`config.mk`:
```
export PLATFORM = ihp-sg13g2
export DESIGN_NAME = bitfield_sequencer
export DESIGN_NICKNAME = d
export VERILOG_FILES = /design/src/rtl/bitfield_sequencer.sv
export SDC_FILE = /design/constraint.sdc
export NUM_CORES = 1
export LEC_CHECK = 0
export BUFFER_PORTS_ARGS = -buffer_cell sg13g2_buf_2
export CORE_MARGIN = 22
export CORE_UTILIZATION = 28
export CTS_CLUSTER_SIZE = 8
export DETAILED_ROUTE_END_ITERATION = 10
export REMOVE_ABC_BUFFERS = 1
export SLEW_MARGIN = 15
export SYNTH_ARGS = -nofsm -noshare
export SYNTH_HDL_FRONTEND = slang
export SYNTH_SLANG_ARGS = --single-unit
```
`constraint.sdc`:
```
create_clock -name clk -period 1.4 [get_ports clk]
set_clock_uncertainty 0.15 [all_clocks]
set_input_delay 0.14 -clock clk [delete_from_list [all_inputs] [get_ports clk]]
set_output_delay 0.14 -clock clk [all_outputs]
set_load 0.05 [all_outputs]
```
`src/rtl/bitfield_sequencer.sv`:
```
// Splits field descriptors into per-cycle counter advance commands and captures the
// counter's word records into a small first-word-fall-through result FIFO.
module bitfield_sequencer #(
  parameter int RES_DEPTH = 4,
  parameter int MAX_ADV   = 16
) (
  input  logic       clk,
  input  logic       rst,
  input  logic       desc_valid,
  output logic       desc_ready,
  input  logic [9:0] desc_len,
  input  logic       desc_start,
  input  logic       desc_sign_loc,
  input  logic       desc_extend,
  input  logic       desc_align,
  output logic       ctr_clk_en,
  output logic [4:0] ctr_advance,
  output logic       ctr_align,
  output logic       ctr_sign_en,
  output logic       ctr_sign_loc,
  output logic       ctr_extend_en,
  input  logic [6:0] ctr_cnt_out,
  input  logic       ctr_cnt_wr,
  input  logic       ctr_sign_flag,
  input  logic       ctr_ext_flag,
  output logic       res_valid,
  input  logic       res_ready,
  output logic [8:0] res_data,
  output logic       busy
);
  localparam int AW = $clog2(RES_DEPTH);
  localparam logic [9:0]    MAX_ADV_LEN  = 10'(MAX_ADV);
  localparam logic [4:0]    MAX_ADV_STEP = 5'(MAX_ADV);
  localparam logic [AW+1:0] DEPTH_W      = (AW + 2)'(RES_DEPTH);

  typedef enum logic [1:0] {IDLE, CHUNK, ALIGN} state_t;

  state_t      state_reg;
  logic [9:0]  remaining_reg;
  logic        start_reg;
  logic        sign_loc_reg;
  logic        extend_reg;
  logic        align_reg;
  logic        first_reg;

  logic [8:0]  mem_reg [RES_DEPTH];
  logic [AW-1:0] rd_ptr_reg;
  logic [AW-1:0] wr_ptr_reg;
  logic [AW:0]   count_reg;

  logic          pop;
  logic          push_ok;
  logic [AW+1:0] free_slots;
  logic          can_issue;
  logic          issue;
  logic          in_chunk;
  logic [4:0]    step;

  assign res_valid = (count_reg != '0);
  assign pop       = res_valid && res_ready;
  // A pop frees its slot in the same cycle, so a push into a full FIFO is safe only then.
  assign push_ok   = ctr_cnt_wr && ((count_reg != DEPTH_W[AW:0]) || pop);
  assign res_data  = mem_reg[rd_ptr_reg];

  // Two free slots: one for the record already in flight, one for this cycle's issue.
  assign free_slots = DEPTH_W - {1'b0, count_reg} + {{(AW + 1){1'b0}}, pop};
  assign can_issue  = (free_slots >= (AW + 2)'(2));

  assign in_chunk = (state_reg == CHUNK);
  assign issue    = rst && can_issue && (state_reg != IDLE);
  assign step     = (remaining_reg > MAX_ADV_LEN) ? MAX_ADV_STEP : remaining_reg[4:0];

  assign desc_ready    = rst && (state_reg == IDLE);
  assign busy          = (state_reg != IDLE);
  assign ctr_clk_en    = issue;
  assign ctr_advance   = (issue && in_chunk) ? step : 5'd0;
  assign ctr_align     = issue && (state_reg == ALIGN);
  assign ctr_sign_en   = issue && in_chunk && first_reg && start_reg;
  assign ctr_sign_loc  = issue && in_chunk && first_reg && sign_loc_reg;
  assign ctr_extend_en = issue && in_chunk && first_reg && extend_reg;

  always_ff @(posedge clk) begin
    if (!rst) begin
      state_reg     <= IDLE;
      remaining_reg <= '0;
      start_reg     <= 1'b0;
      sign_loc_reg  <= 1'b0;
      extend_reg    <= 1'b0;
      align_reg     <= 1'b0;
      first_reg     <= 1'b0;
    end else begin
      case (state_reg)
        IDLE: begin
          if (desc_valid) begin
            remaining_reg <= desc_len;
            start_reg     <= desc_start;
            sign_loc_reg  <= desc_sign_loc;
            extend_reg    <= desc_extend;
            align_reg     <= desc_align;
            first_reg     <= 1'b1;
            // A zero-length field without align is consumed with no counter activity.
            if (desc_len != 10'd0)
              state_reg <= CHUNK;
            else if (desc_align)
              state_reg <= ALIGN;
          end
        end
        CHUNK: begin
          if (issue) begin
            remaining_reg <= remaining_reg - {5'd0, step};
            first_reg     <= 1'b0;
            if (remaining_reg == {5'd0, step})
              state_reg <= align_reg ? ALIGN : IDLE;
          end
        end
        ALIGN: begin
          if (issue)
            state_reg <= IDLE;
        end
        default: state_reg <= IDLE;
      endcase
    end
  end

  always_ff @(posedge clk) begin
    if (!rst) begin
      rd_ptr_reg <= '0;
      wr_ptr_reg <= '0;
      count_reg  <= '0;
    end else begin
      if (pop)
        rd_ptr_reg <= rd_ptr_reg + AW'(1);
      if (push_ok)
        wr_ptr_reg <= wr_ptr_reg + AW'(1);
      count_reg <= count_reg + (AW + 1)'(push_ok) - (AW + 1)'(pop);
    end
  end

  always_ff @(posedge clk) begin
    if (push_ok)
      mem_reg[wr_ptr_reg] <= {ctr_sign_flag, ctr_ext_flag, ctr_cnt_out};
  end

endmodule
```
`ihp-sg13g2_excerpts/config.mk`:
```
# Some lines of ihp-sg13g2/config.mk
# The design's config.mk overrides what is set with ?=.
export DONT_USE_CELLS += \
sg13g2_lgcp_1 \
sg13g2_sighold \
sg13g2_slgcp_1 \
sg13g2_dfrbp_2
export IO_PLACER_V ?= Metal2
export IO_PLACER_H ?= Metal3
export MIN_ROUTING_LAYER    ?= Metal2
export MAX_ROUTING_LAYER    ?= Metal5
```
`ihp-sg13g2_excerpts/tech.lef`:
```
# Some lines of ihp-sg13g2/lef/sg13g2_tech.lef
LAYER Metal1
  TYPE ROUTING ;
  DIRECTION HORIZONTAL ;
  PITCH 0.42 ;
  WIDTH 0.16 ;
END Metal1
LAYER Metal2
  TYPE ROUTING ;
  DIRECTION VERTICAL ;
  PITCH 0.48 ;
  WIDTH 0.20 ;
END Metal2
LAYER Metal3
  TYPE ROUTING ;
  DIRECTION HORIZONTAL ;
  PITCH 0.42 ;
  WIDTH 0.20 ;
END Metal3
LAYER Metal4
  TYPE ROUTING ;
  DIRECTION VERTICAL ;
  PITCH 0.48 ;
  WIDTH 0.20 ;
END Metal4
LAYER Metal5
  TYPE ROUTING ;
  DIRECTION HORIZONTAL ;
  PITCH 0.42 ;
  WIDTH 0.20 ;
END Metal5
# Some lines of ihp-sg13g2/lef/sg13g2_stdcell.lef
SITE CoreSite
  CLASS CORE ;
  SIZE 0.48 BY 3.78 ;
END CoreSite
```
`ihp-sg13g2_excerpts/setRC.tcl`:
```
# Some lines of ihp-sg13g2/setRC.tcl
# Resistance in kohm and capacitance in pF, per um of wire. Final timing uses extracted values instead.
set_layer_rc -layer Metal2 -resistance 2.53519E-03 -capacitance 1.69121E-04
set_layer_rc -layer Metal3 -resistance 1.54329E-03 -capacitance 1.82832E-04
set_layer_rc -layer Metal4 -resistance 6.31424E-04 -capacitance 1.66454E-04
set_layer_rc -layer Metal5 -resistance 6.84051E-04 -capacitance 8.57431E-05
set_wire_rc -signal -resistance 2.07259E-03 -capacitance 1.73072E-04
set_wire_rc -clock -resistance 2.48603E-03 -capacitance 1.44812E-04
```
`ihp-sg13g2_excerpts/cells.lib`:
```
/* Excerpt of the cell library that the flow read, with its values unchanged. Cells: for some kinds
   of gate, the type with the most total area after synthesis of run 1. Some cells of the worst
   setup path after synthesis of run 1 are included. Delay tables are given for some arcs of that
   path. Where several tables fit an arc's edges, the slowest sets its delay; tables that set no
   delay on this path are left out. Everything else is left out. */
/* ihp-sg13g2/lib/sg13g2_stdcell_typ_1p20V_25C.lib */
library (sg13g2_stdcell_typ_1p20V_25C) {
  delay_model : table_lookup;
  capacitive_load_unit (1,pf);
  leakage_power_unit : "1pW";
  time_unit : "1ns";
  voltage_unit : "1V";
  nom_temperature : 25;
  nom_voltage : 1.2;
  operating_conditions (sg13g2_stdcell_typ_1p20V_25C) {
    process : 1;
    temperature : 25;
    voltage : 1.2;
  }
  lu_table_template (TIMING_DELAY_7x7ds1) {
    variable_1 : input_net_transition;
    variable_2 : total_output_net_capacitance;
  }
  cell (sg13g2_dfrbpq_1) {
    area : 48.9888;
    cell_leakage_power : 510.516;
    pin (Q) {
      direction : "output";
      function : "IQ";
      max_capacitance : 0.3;
      timing () {
        related_pin : "CLK";
        timing_sense : non_unate;
        timing_type : rising_edge;
        cell_rise (TIMING_DELAY_7x7ds1) {
          index_1 ("0.0186, 0.0966, 0.174, 0.3294, 0.6408, 1.263, 2.5074");
          index_2 ("0.001, 0.0234, 0.039, 0.0648, 0.108, 0.18, 0.3");
          values ( \
            "0.156312, 0.221556, 0.264872, 0.336742, 0.456284, 0.655461, 0.98727", \
            "0.193883, 0.259702, 0.303134, 0.374646, 0.494267, 0.693571, 1.02603", \
            "0.219552, 0.28525, 0.328671, 0.400172, 0.519756, 0.718981, 1.05283", \
            "0.258003, 0.323679, 0.367198, 0.438686, 0.558207, 0.75734, 1.0894", \
            "0.313349, 0.378983, 0.422406, 0.494019, 0.613563, 0.812697, 1.14462", \
            "0.389671, 0.455303, 0.498808, 0.570266, 0.689911, 0.889149, 1.22102", \
            "0.492522, 0.55849, 0.601935, 0.673454, 0.793027, 0.992345, 1.32417" \
          );
        }
      }
    }
    pin (CLK) {
      direction : "input";
      capacitance : 0.00276968;
    }
    pin (D) {
      direction : "input";
      capacitance : 0.00141962;
    }
    pin (RESET_B) {
      direction : "input";
      capacitance : 0.00508666;
    }
    ff (IQ,IQN) {
      clear : "RESET_B'";
      clocked_on : "CLK";
      next_state : "D";
    }
  }
  cell (sg13g2_mux2_1) {
    area : 18.144;
    cell_leakage_power : 246.339;
    pin (X) {
      direction : "output";
      function : "(!S*A0)+(S*A1)";
      max_capacitance : 0.3;
    }
    pin (A0) {
      direction : "input";
      capacitance : 0.00278055;
    }
    pin (A1) {
      direction : "input";
      capacitance : 0.00288461;
    }
    pin (S) {
      direction : "input";
      capacitance : 0.00505031;
    }
  }
  cell (sg13g2_mux2_2) {
    area : 19.9584;
    pin (X) {
      direction : "output";
      function : "(!S*A0)+(S*A1)";
      max_capacitance : 0.6;
      timing () {
        related_pin : "S";
        timing_sense : negative_unate;
        timing_type : combinational;
        when : "(A0 * !A1)";
        cell_rise (TIMING_DELAY_7x7ds1) {
          index_1 ("0.0186, 0.0966, 0.174, 0.3294, 0.6408, 1.263, 2.5074");
          index_2 ("0.001, 0.0468, 0.078, 0.1296, 0.216, 0.36, 0.6");
          values ( \
            "0.127595, 0.205286, 0.249364, 0.321305, 0.441252, 0.640498, 0.972664", \
            "0.161034, 0.238787, 0.282912, 0.354887, 0.474792, 0.674852, 1.00671", \
            "0.181965, 0.259622, 0.303755, 0.375725, 0.495725, 0.69525, 1.02751", \
            "0.21151, 0.289257, 0.333334, 0.405353, 0.525239, 0.724668, 1.0569", \
            "0.252583, 0.330581, 0.37461, 0.446701, 0.566777, 0.766128, 1.09824", \
            "0.30482, 0.38338, 0.427428, 0.499515, 0.619597, 0.819121, 1.15126", \
            "0.370328, 0.450551, 0.494739, 0.566805, 0.686746, 0.886563, 1.21884" \
          );
        }
      }
    }
    pin (A0) {
      direction : "input";
      capacitance : 0.00277208;
    }
    pin (A1) {
      direction : "input";
      capacitance : 0.00287527;
    }
    pin (S) {
      direction : "input";
      capacitance : 0.00504218;
    }
  }
  cell (sg13g2_nand2_1) {
    area : 7.2576;
    cell_leakage_power : 81.2456;
    pin (Y) {
      direction : "output";
      function : "!(A*B)";
      max_capacitance : 0.3;
    }
    pin (A) {
      direction : "input";
      capacitance : 0.00288593;
    }
    pin (B) {
      direction : "input";
      capacitance : 0.00297812;
    }
  }
  cell (sg13g2_nor2_1) {
    area : 7.2576;
    cell_leakage_power : 82.9235;
    pin (Y) {
      direction : "output";
      function : "!(A+B)";
      max_capacitance : 0.3;
    }
    pin (A) {
      direction : "input";
      capacitance : 0.00304068;
    }
    pin (B) {
      direction : "input";
      capacitance : 0.00291906;
    }
  }
  cell (sg13g2_nor3_1) {
    area : 9.072;
    pin (Y) {
      direction : "output";
      function : "!(A+B+C)";
      max_capacitance : 0.3;
      timing () {
        related_pin : "B";
        timing_sense : negative_unate;
        timing_type : combinational;
        cell_rise (TIMING_DELAY_7x7ds1) {
          index_1 ("0.0186, 0.0966, 0.174, 0.3294, 0.6408, 1.263, 2.5074");
          index_2 ("0.001, 0.0234, 0.039, 0.0648, 0.108, 0.18, 0.3");
          values ( \
            "0.0713288, 0.270165, 0.406929, 0.632144, 1.00944, 1.63824, 2.68612", \
            "0.0964829, 0.298894, 0.436026, 0.66196, 1.03993, 1.66866, 2.71678", \
            "0.112423, 0.325133, 0.462346, 0.688677, 1.06671, 1.69619, 2.74478", \
            "0.133441, 0.375226, 0.51581, 0.743072, 1.12124, 1.75103, 2.80035", \
            "0.161297, 0.45986, 0.614888, 0.851935, 1.23404, 1.86441, 2.91316", \
            "0.203621, 0.587076, 0.772111, 1.03961, 1.44614, 2.08793, 3.13766", \
            "0.268895, 0.768212, 1.00489, 1.33168, 1.80298, 2.50073, 3.58586" \
          );
        }
      }
    }
    pin (A) {
      direction : "input";
      capacitance : 0.00301098;
    }
    pin (B) {
      direction : "input";
      capacitance : 0.00302226;
    }
    pin (C) {
      direction : "input";
      capacitance : 0.00289876;
    }
  }
  cell (sg13g2_o21ai_1) {
    area : 9.072;
    cell_leakage_power : 126.64;
    pin (Y) {
      direction : "output";
      function : "!((A1+A2)*B1)";
      max_capacitance : 0.3;
    }
    pin (A1) {
      direction : "input";
      capacitance : 0.00337155;
    }
    pin (A2) {
      direction : "input";
      capacitance : 0.0033406;
    }
    pin (B1) {
      direction : "input";
      capacitance : 0.00320963;
    }
  }
}
```
# Use of the excerpt's cells after synthesis of run 1
synth_cell_usage:
  columns: ["cell", "n", "area_um2"]
  rows:
  - ["dfrbpq_1", 62, 3037.3]
  - ["mux2_1", 37, 671.3]
  - ["nand2_1", 27, 196.0]
  - ["o21ai_1", 21, 190.5]
  - ["nor2_1", 25, 181.4]
  - ["nor3_1", 6, 54.4]
  - ["mux2_2", 1, 20.0]
  - ["other types (27)", 108, 1406.0]
  - ["all cells", 287, 5756.9]

# Worst setup path after synthesis of run 1, arc by arc
# Ideal clock, no wire load.
synth_path_start:
  kind: "reg-to-output"
  launch_clk_at_ns: 0.0000
synth_arcs:
  columns: ["cell", "pins", "edges", "input_slew_ns", "fanout", "load_pF", "arc_delay_ns"]
  rows:
  - ["dfrbpq_1", "CLK->Q", "rise->rise", 0.0000, 7, 0.0212, 0.2060]
  - ["nand2b_1", "B->Y", "rise->fall", 0.0946, 1, 0.0050, 0.0796]
  - ["mux2_2", "S->X", "fall->rise", 0.0506, 8, 0.0256, 0.1830]
  - ["nand3_1", "B->Y", "rise->fall", 0.0712, 1, 0.0036, 0.0869]
  - ["buf_4", "A->X", "fall->fall", 0.0605, 7, 0.0232, 0.0980]
  - ["nor3_1", "B->Y", "fall->rise", 0.0338, 1, 0.0500, 0.5087]
synth_path_end:
  arrival_time_ns: 1.1621
  t_required_ns: 1.1100
  path_slack_ns: -0.0521

==> results of run 1 <==
[worst register-to-register path: stages, from the launching register on]
cell      delay [ns]
dfrbpq_1        0.18
buf_1           0.07
buf_1           0.07
nor2_1          0.05
nand3b_1        0.07
nand3_1         0.14
nor2_1          0.13
buf_4           0.17
mux2_1          0.18
[how the worst max path moves through the flow]
| stage | start | end | cells past startpoint |
|---|---|---|---|
| 6_report | count_reg[0] | ctr_advance[4] | 7 |
| 5_1_grt | count_reg[0] | ctr_advance[4] | 7 |
| 4_1_cts | count_reg[0] | ctr_extend_en | 6 |
| 3_5_place_dp | res_ready | remaining_reg[5] | 8 |
| 3_3_place_gp | res_ready | remaining_reg[5] | 8 |
| 2_1_floorplan | count_reg[1] | ctr_advance[2] | 4 |
[kinds of logic (layout without fill, tap and decap cells)]
logic type             Yosys count  after routing  synth area share (%)
AO/OA/AOI/OAI                   45             45                  7.81
XOR/XNOR                         5              5                  1.26
buffers and inverters           26            132                  4.76
flip-flops                      62             62                  52.8
multiplexers                    47             47                  18.0
other                            1             62                 0.126
AND/OR/NAND/NOR                101            101                  15.3
[synth_stat cells (2+ instances only)]
cell type,number
buf_8,2
or3_1,2
a21oi_1,13
xor2_1,4
nand3_1,10
o21ai_1,21
mux2_1,37
buf_1,4
a221oi_1,5
nand2b_1,9
and3_1,6
nor3_1,6
a21o_1,2
dfrbpq_1,62
nand2_1,27
buf_2,2
buf_4,9
nor2_1,25
and2_1,3
inv_1,9
a22oi_1,4
nor4_1,3
nand3b_1,3
mux4_1,9
[layer usage]
metal   vias up  track usage (%)
Metal5        -                0
Metal1     1347                -
Metal4        0                0
Metal3       49             7.13
Metal2     1131             10.4
[through the flow]
stage | hold WS [ns] | power (mW) | setup slack, ns
finish | 0.0346 | 6.29 | -0.0847
CTS | 0.0259 | 6.33 | -0.114
floorplan | 0.0771 | 3.62 | -0.143
global route | 0.0425 | 6.51 | -0.153
detailed placement | 0.144 | 3.88 | 0.0519
global placement | 0.136 | 3.85 | 0.0658
[cell usage in the layout, fill, tap and decap left out, types with 5 or more instances in the layout]
cell           synthesis  layout
dfrbpq_1              62      61
nand2_1               27      25
buf_1                  4      20
mux4_1                 9       9
o21ai_1               21      21
buf_8                  2      17
tiehi                  1      62
nor3_2                 0       5
a221oi_1               5       5
nand3_1               10      10
a21oi_1               13      13
buf_16                 0      16
nor2_1                25      22
mux2_1                37      37
and3_1                 6       6
nand2b_1               9       9
inv_1                  9      11
dlygate4sd3_1          0      24
buf_2                  2      43
[area by class of cell]
cell class | count | area (um2)
Clock buffer | 17 | 749
Clock inverter | 2 | 10.9
Fill cell | 1205 | 11900
Inverter | 9 | 49.0
Multi-Input combinational cell | 198 | 2490
Sequential cell | 62 | 3040
Tie cell | 62 | 450
Timing Repair Buffer | 104 | 1320
[timing repair]
action	in CTS	in global routing
endpoints found under the hold margin	53	0
hold buffers	24	0
pin swaps	9	3
setup endpoints to repair	11	13
setup buffers	2	4
gates resized for setup	25	10
[report_power, final]
group,switching (mW),internal (mW)
Combinational,0.423,0.446
Clock,0.647,1.71
Sequential,0.147,2.92
==> out/summary.txt, run 1 <==
Setup Viol. Count Final: 8
Cells after synthesis: 287
Finished Layout Cells: 454
Max-cap violations: 0
CP startpoint kind: register
Synth warnings: 1
Fmax: 674 MHz
Crit-path cells: nand2b_1 -> mux2_2 -> buf_8 -> nand3_1 -> buf_1 -> nor2_2 -> buf_8
Synth top area share: 52.8%
Synthesized area per cell: 20.1 um2
Slowest-stage cell, CP: dfrbpq_1
Leakage: 809 nW
Hold Path Class: primary input to register
CTS Buf Count: 17
Worst-margin pin slew: 0.234 ns
Final Util: 40.5%
Metal2 wire length: 5790 um
RSZ-0062 raised after global routing: yes
Port bufs: 49
DR WL Metal4: 184 um
Final ANT Viol Nets: 0
WP buf/inv: 3
Area after DPL: 6670 um2
Max-slew headroom: 90.7%
CTS tree: done
Post-route design area: 8110 um2
Seq cells post-synth: 62
Longest Clk Path Bufs: 2
DR WL/cell: 24.3 um
IO Pins: 50
Count of cell types in the netlist: 34
Nature of the critical path endpoint: primary output
Crit Path Max Fanout: 5
Worst r2r src: count_reg[0]
Initial Util: 28.8%
Critical Path AT: 1.19 ns
DRT Pass-1 Iters: 4
TAP cells: 0
WHS Path Cells: 5
Initial antenna violation count: 0
Min Tclk post-route: 1.48 ns
Setup CP Type: register to primary output
Initial drt markers: 81
Final hold violations: 0
Nets: 482
Via density: 5.57
Htree depth: 4
Worst flop-to-flop path endpoint: mem_reg[1][6]
Total number of vias: 2527
FF-to-FF setup slack: 0.08 ns
Antenna diodes: 0
R2R cell count: 8
P per Cell Area: 776 nW/um2
Clock sink total: 62
Status: complete, but fails checks
Ratio of cells with drive above 1 in the final layout: 20.3%
Clock slew at reported path FFs: 0.03 ns
Pins over their fanout limit: 1
CP required: 1.11 ns
Hold Path End: remaining_reg[8]
DRC viols: 0
Layout area overhead: 40.9%
Vias in the first global route: 2592
Fin worst setup slack: -0.0847 ns
Critical path's largest stage delay: 0.18 ns
Final Max Tran Viols: 0
Synth area leader: dfrbpq_1
Core ar.: 20000 um2
Top FF cell, synth: dfrbpq_1
Rows: 37
RD Place Congestion: 0.558
Clock latency at the later pin of the worst-skew pair: 0.29 ns
First-pass GRT wire length: 17100 um
Total track usage: 4.30%
Cell family with most CP delay: buffers and inverters
Sequential area share after synthesis: 52.8%
Failing checks: fanout limit, setup timing
CTS root buf: buf_8
Hold path start: desc_len[8]
Fin Setup TNS: -0.492 ns
Chip height: 187 um
Die ar.: 35100 um2
Die X: 187 um
Total grt overflow: 0
Pin count of the biggest net entering global routing: 17
Max reg flops: 36
Crit-path most repeated cell: buf_8
Detail Placement HPWL: 8300 um
Highest Signal Layer: Metal4
Metal3 Wirelength: 5080 um
Synth area leaders: dfrbpq_1, mux2_1, mux4_1
Cell count after placement: 405
Worst vdd ir: 7770 uV
Cell area after synthesis: 5760 um2
Final period utilization: 106%
Post-Route WL: 11100 um
No activity file was read; power rests on OpenSTA's default activity.
==> run 2: changes to the inputs <==
Settings changed: CELL_PAD_IN_SITES_DETAIL_PLACEMENT set to 0, CELL_PAD_IN_SITES_GLOBAL_PLACEMENT set to 1, PLACE_DENSITY_LB_ADDON set to 0.1.
==> out/summary.txt, run 2 (same netlist as run 1, synthesis figures left out) <==
Detail Placement HPWL: 8500 um
Status: complete, but fails checks
Area of the multi-input gates: 2480 um2
Rows: 37
Pin count of the biggest net entering global routing: 17
Antenna diodes: 0
Crit-path cells: buf_1 -> nand2b_1 -> nor2_2 -> buf_8 -> and3_1 -> buf_8
Final Max Tran Viols: 0
Register area: 3050 um2
Hold Path Class: primary input to register
Clock latency at the later pin of the worst-skew pair: 0.29 ns
DRT Pass-1 Iters: 4
Tot Pwr: 6.31 mW
Core ar.: 20000 um2
Port bufs: 49
RD Place Congestion: 0.513
Commonest non-fill, non-tap cell in the layout: tiehi
# fillers: 1219
Final Util: 40.9%
Fmax: 684 MHz
Total grt overflow: 0
Via density: 5.37
Nets: 496
Critical path's largest stage delay: 0.20 ns
RSZ-0062 raised after global routing: yes
Max-cap violations: 0
CTS Buf Count: 17
WP buf/inv: 3
Pins over their fanout limit: 1
Worst-margin pin slew: 0.259 ns
Final ANT Viol Nets: 0
DRC viols: 0
Slowest-stage cell, CP: dfrbpq_1
IO Pins: 50
Commonest non-fill, non-tap cells in the layout: tiehi, dfrbpq_1, buf_2
Metal2 wire length: 6310 um
Max reg flops: 36
CTS tree: done
Crit Path Max Fanout: 6
DR WL/cell: 24.9 um
Final period utilization: 104%
Crit-path most repeated cell: buf_8
Fin worst setup slack: -0.0613 ns
Final hold violations: 0
Initial drt markers: 134
Clock sink total: 62
Initial Util: 28.8%
CP startpoint kind: register
Longest Clk Path Bufs: 2
Metal3 Wirelength: 5290 um
Clock slew at reported path FFs: 0.03 ns
Total track usage: 4.63%
Vias in the first global route: 2688
TAP cells: 0
CTS root buf: buf_8
Htree depth: 4
Critical Path AT: 1.17 ns
Chip height: 187 um
Setup Viol. Count Final: 8
Total number of vias: 2515
Nature of the critical path endpoint: primary output
Ratio of cells with drive above 1 in the final layout: 20.5%
Min Tclk post-route: 1.46 ns
Initial antenna violation count: 0
First-pass GRT wire length: 18200 um
Die X: 187 um
Die ar.: 35100 um2
DR WL Metal4: 75 um
Failing checks: fanout limit, setup timing
P per Cell Area: 771 nW/um2
Layout area overhead: 42.1%
Cell family with most CP delay: simple AND/OR/NAND/NOR gates
Setup CP Type: register to primary output
Max-slew headroom: 89.7%
Leakage: 800 nW
Post-Route WL: 11700 um
Worst vdd ir: 5280 uV
CP required: 1.11 ns
## run 2: worst register-to-register path: stages, from the launching register on
cell      delay (ns)
dfrbpq_1        0.17
buf_1           0.07
nor2_1          0.08
nand3b_1        0.14
nand3_1         0.11
or2_1           0.16
buf_8           0.13
mux2_1          0.16
## run 2: layout make-up
cell class              count  area share, %
clock buffers              17           9.16
clock inverters             2          0.133
inverters                   9          0.599
multi-input cells         198           30.3
flip-flops and latches     62           37.2
tie cells                  62           5.50
repair buffers            118           17.1
## run 2: metal layers
metal | track usage, % | share of wire, % | vias to the layer above
Metal3 | 7.42 | 45 | 21
Metal2 | 11.5 | 54 | 1115
Metal1 | - | - | 1379
Metal5 | 0 | 0 | -
Metal4 | 0 | 0.64 | 0
## run 2: worst paths after layout
check	slack, ns	depth (start not counted)	to	from
setup / recovery	-0.06	6	ctr_extend_en	state_reg[0]
setup reg to reg	0.11	7	mem_reg[3][1]	count_reg[0]
hold / removal	0.02	3	state_reg[0]	rst
hold reg to reg	0.14	2	start_reg	start_reg
## run 2: power by group
| group | internal, mW | switching [mW] |
|---|---|---|
| registers | 2.92 | 0.137 |
| logic | 0.457 | 0.426 |
| clock network | 1.71 | 0.660 |
| total | 5.09 | 1.22 |
## run 2: repair_timing
item	4_1_cts	5_1_grt
gates resized for setup	31	6
hold endpoints to repair	52	0
hold buffers	24	0
pin swaps	10	6
setup buffers	9	3
setup endpoints to repair	14	15
## run 2: per-stage QoR
| step | setup WS [ns] | hold WS (ns) | instances | setup TNS, ns | area (um2) |
|---|---|---|---|---|---|
| 2_1_floorplan | -0.143 | 0.0771 | 331 | -1.12 | 5970 |
| 3_3_place_gp | 0.0754 | 0.141 | 414 | 0 | 6730 |
| 3_5_place_dp | 0.0415 | 0.138 | 414 | 0 | 6730 |
| 4_1_cts | -0.129 | 0.0131 | 466 | -0.893 | 8120 |
| 5_1_grt | -0.144 | 0.0377 | 468 | -1.12 | 8180 |
| 6_report | -0.0613 | 0.0163 | 468 | -0.338 | 8180 |
==> run 3: changes to the inputs <==
--- a/constraint.sdc
+++ b/constraint.sdc
@@ -4,2 +4,2 @@
 set_output_delay 0.14 -clock clk [all_outputs]
-set_load 0.05 [all_outputs]
+set_load 0.01 [all_outputs]
==> out/summary.txt, run 3 (same netlist as run 1, synthesis figures left out) <==
Status: complete, but fails checks
Failing checks: fanout limit, setup timing
Min Tclk post-route: 1.46 ns
Die X: 187 um
Place WS: 0.0929 ns
Hold Slack: 0.0285 ns
Final ANT Viol Nets: 0
Total grt overflow: 0
Post-route design area: 8000 um2
Hold Path End: remaining_reg[8]
Pins over their fanout limit: 1
Pin count of the biggest net entering global routing: 17
DRC viols: 0
Area after DPL: 6680 um2
DR WL/cell: 24.1 um
RD Place Congestion: 0.513
Worst flop-to-flop path endpoint: remaining_reg[2]
Die ar.: 35100 um2
P per Cell Area: 768 nW/um2
Initial antenna violation count: 0
Final Max Tran Viols: 0
Leakage: 801 nW
Setup CP Type: register to primary output
Post-Route WL: 11300 um
Final hold violations: 0
Critical path's largest stage delay: 0.19 ns
CP startpoint kind: register
Commonest non-fill, non-tap cells in the layout: tiehi, buf_2, dfrbpq_1
Nets: 496
CTS Buf Count: 17
Crit-path cells: nand2b_1 -> mux2_2 -> nand2_2 -> nor2_2 -> and3_1 -> buf_2
Setup Viol. Count Final: 8
Htree depth: 4
Detail Placement HPWL: 8420 um
Via density: 5.28
Crit Path Max Fanout: 6
Fin Setup TNS: -0.299 ns
Tot Pwr: 6.15 mW
Worst-margin pin slew: 0.192 ns
Max-slew headroom: 92.4%
Layout area overhead: 39.0%
Hold path start: desc_len[8]
Max reg flops: 36
Hold Path Class: primary input to register
FF-to-FF setup slack: 0.09 ns
Total number of vias: 2470
Fmax: 687 MHz
DR WL Metal4: 47 um
Chip height: 187 um
Worst vdd ir: 4620 uV
Initial drt markers: 99
Antenna diodes: 0
Clock slew at reported path FFs: 0.03 ns
RSZ-0062 raised after global routing: yes
Longest Clk Path Bufs: 2
Finished Layout Cells: 468
Worst r2r src: count_reg[0]
IO Pins: 50
Max-cap violations: 0
Vias in the first global route: 2683
Commonest non-fill, non-tap cell in the layout: tiehi
TAP cells: 0
Fin worst setup slack: -0.0554 ns
CTS root buf: buf_8
Nature of the critical path endpoint: primary output
Port bufs: 49
Metal2 wire length: 6150 um
Rows: 37
CP required: 1.11 ns
Final period utilization: 104%
Metal3 Wirelength: 5090 um
Initial Util: 28.8%
Clock latency at the later pin of the worst-skew pair: 0.29 ns
First-pass GRT wire length: 17700 um
Cell count after placement: 411
Final Util: 40.0%
Clock sink total: 62
Ratio of cells with drive above 1 in the final layout: 19.9%
WHS Path Cells: 5
DRT Pass-1 Iters: 4
Critical Path AT: 1.17 ns
CTS tree: done
Core ar.: 20000 um2
R2R cell count: 9
Total track usage: 4.50%
Slowest-stage cell, CP: dfrbpq_2
==> run 3: cell types whose count changed in the layout (fill, tap and decap cells not counted) <==
cell and delta:
nand2_1 -1, nor3_2 -1, dfrbpq_1 +3, buf_1 -3
buf_2 +16, nor3_1 +1, nand2_2 +1, nor2_2 -2
dfrbpq_2 -3, nor2_1 +2, buf_4 -3, buf_8 -11
dlygate4sd3_1 +1
==> run 3: repair_timing <==
| item | 4_1_cts | 5_1_grt |
|---|---|---|
| resized for setup | 7 | 5 |
| setup buffers | 10 | 4 |
| hold buffers | 25 | 0 |
| pin swaps | 7 | 8 |
| endpoints found under the hold margin | 52 | 0 |
| endpoints found under the setup margin | 10 | 15 |
| gates cloned | 0 | 0 |
==> run 3: worst max path at each step <==
stage                            end  cells after the start    startpoint  slack, ns
floorplan              mem_reg[0][0]                      5  count_reg[1]      -0.05
global placement    remaining_reg[0]                      6     res_ready       0.10
detailed placement     ctr_extend_en                      7     res_ready       0.09
CTS                    ctr_extend_en                      6  count_reg[0]      -0.09
global route           ctr_extend_en                      6  count_reg[0]      -0.14
finish                 ctr_extend_en                      6  count_reg[0]      -0.06
==> run 3: layer usage <==
| metal | GRT usage (%) | vias up | share of wire (%) |
|---|---|---|---|
| Metal4 | 0 | 0 | 0.42 |
| Metal5 | 0 | - | 0 |
| Metal3 | 7.27 | 12 | 45 |
| Metal2 | 11.2 | 1085 | 55 |
| Metal1 | - | 1373 | - |
==> run 3: area by class of cell <==
type | instances | area, um2
inverters | 9 | 49.0
clock buffers | 17 | 749
fillers | 1259 | 12000
multi-input cells | 198 | 2470
flip-flops and latches | 62 | 3040
tie cells | 62 | 450
clock inverters | 2 | 10.9
repair buffers | 118 | 1230
==> run 3: report_power, final <==
group / total (mW) / switching, mW / internal (mW)
clock: 2.35 / 0.642 / 1.71
combinational: 0.744 / 0.304 / 0.441
sequential: 3.05 / 0.134 / 2.92
total: 6.15 / 1.08 / 5.07
==> run 3: critical path: cells and delay by family (launching register included) <==
kind / cells / cell delay [ns]
buf+inv: 1 / 0.09
mux: 1 / 0.17
simple gates: 4 / 0.44
flops: 1 / 0.19
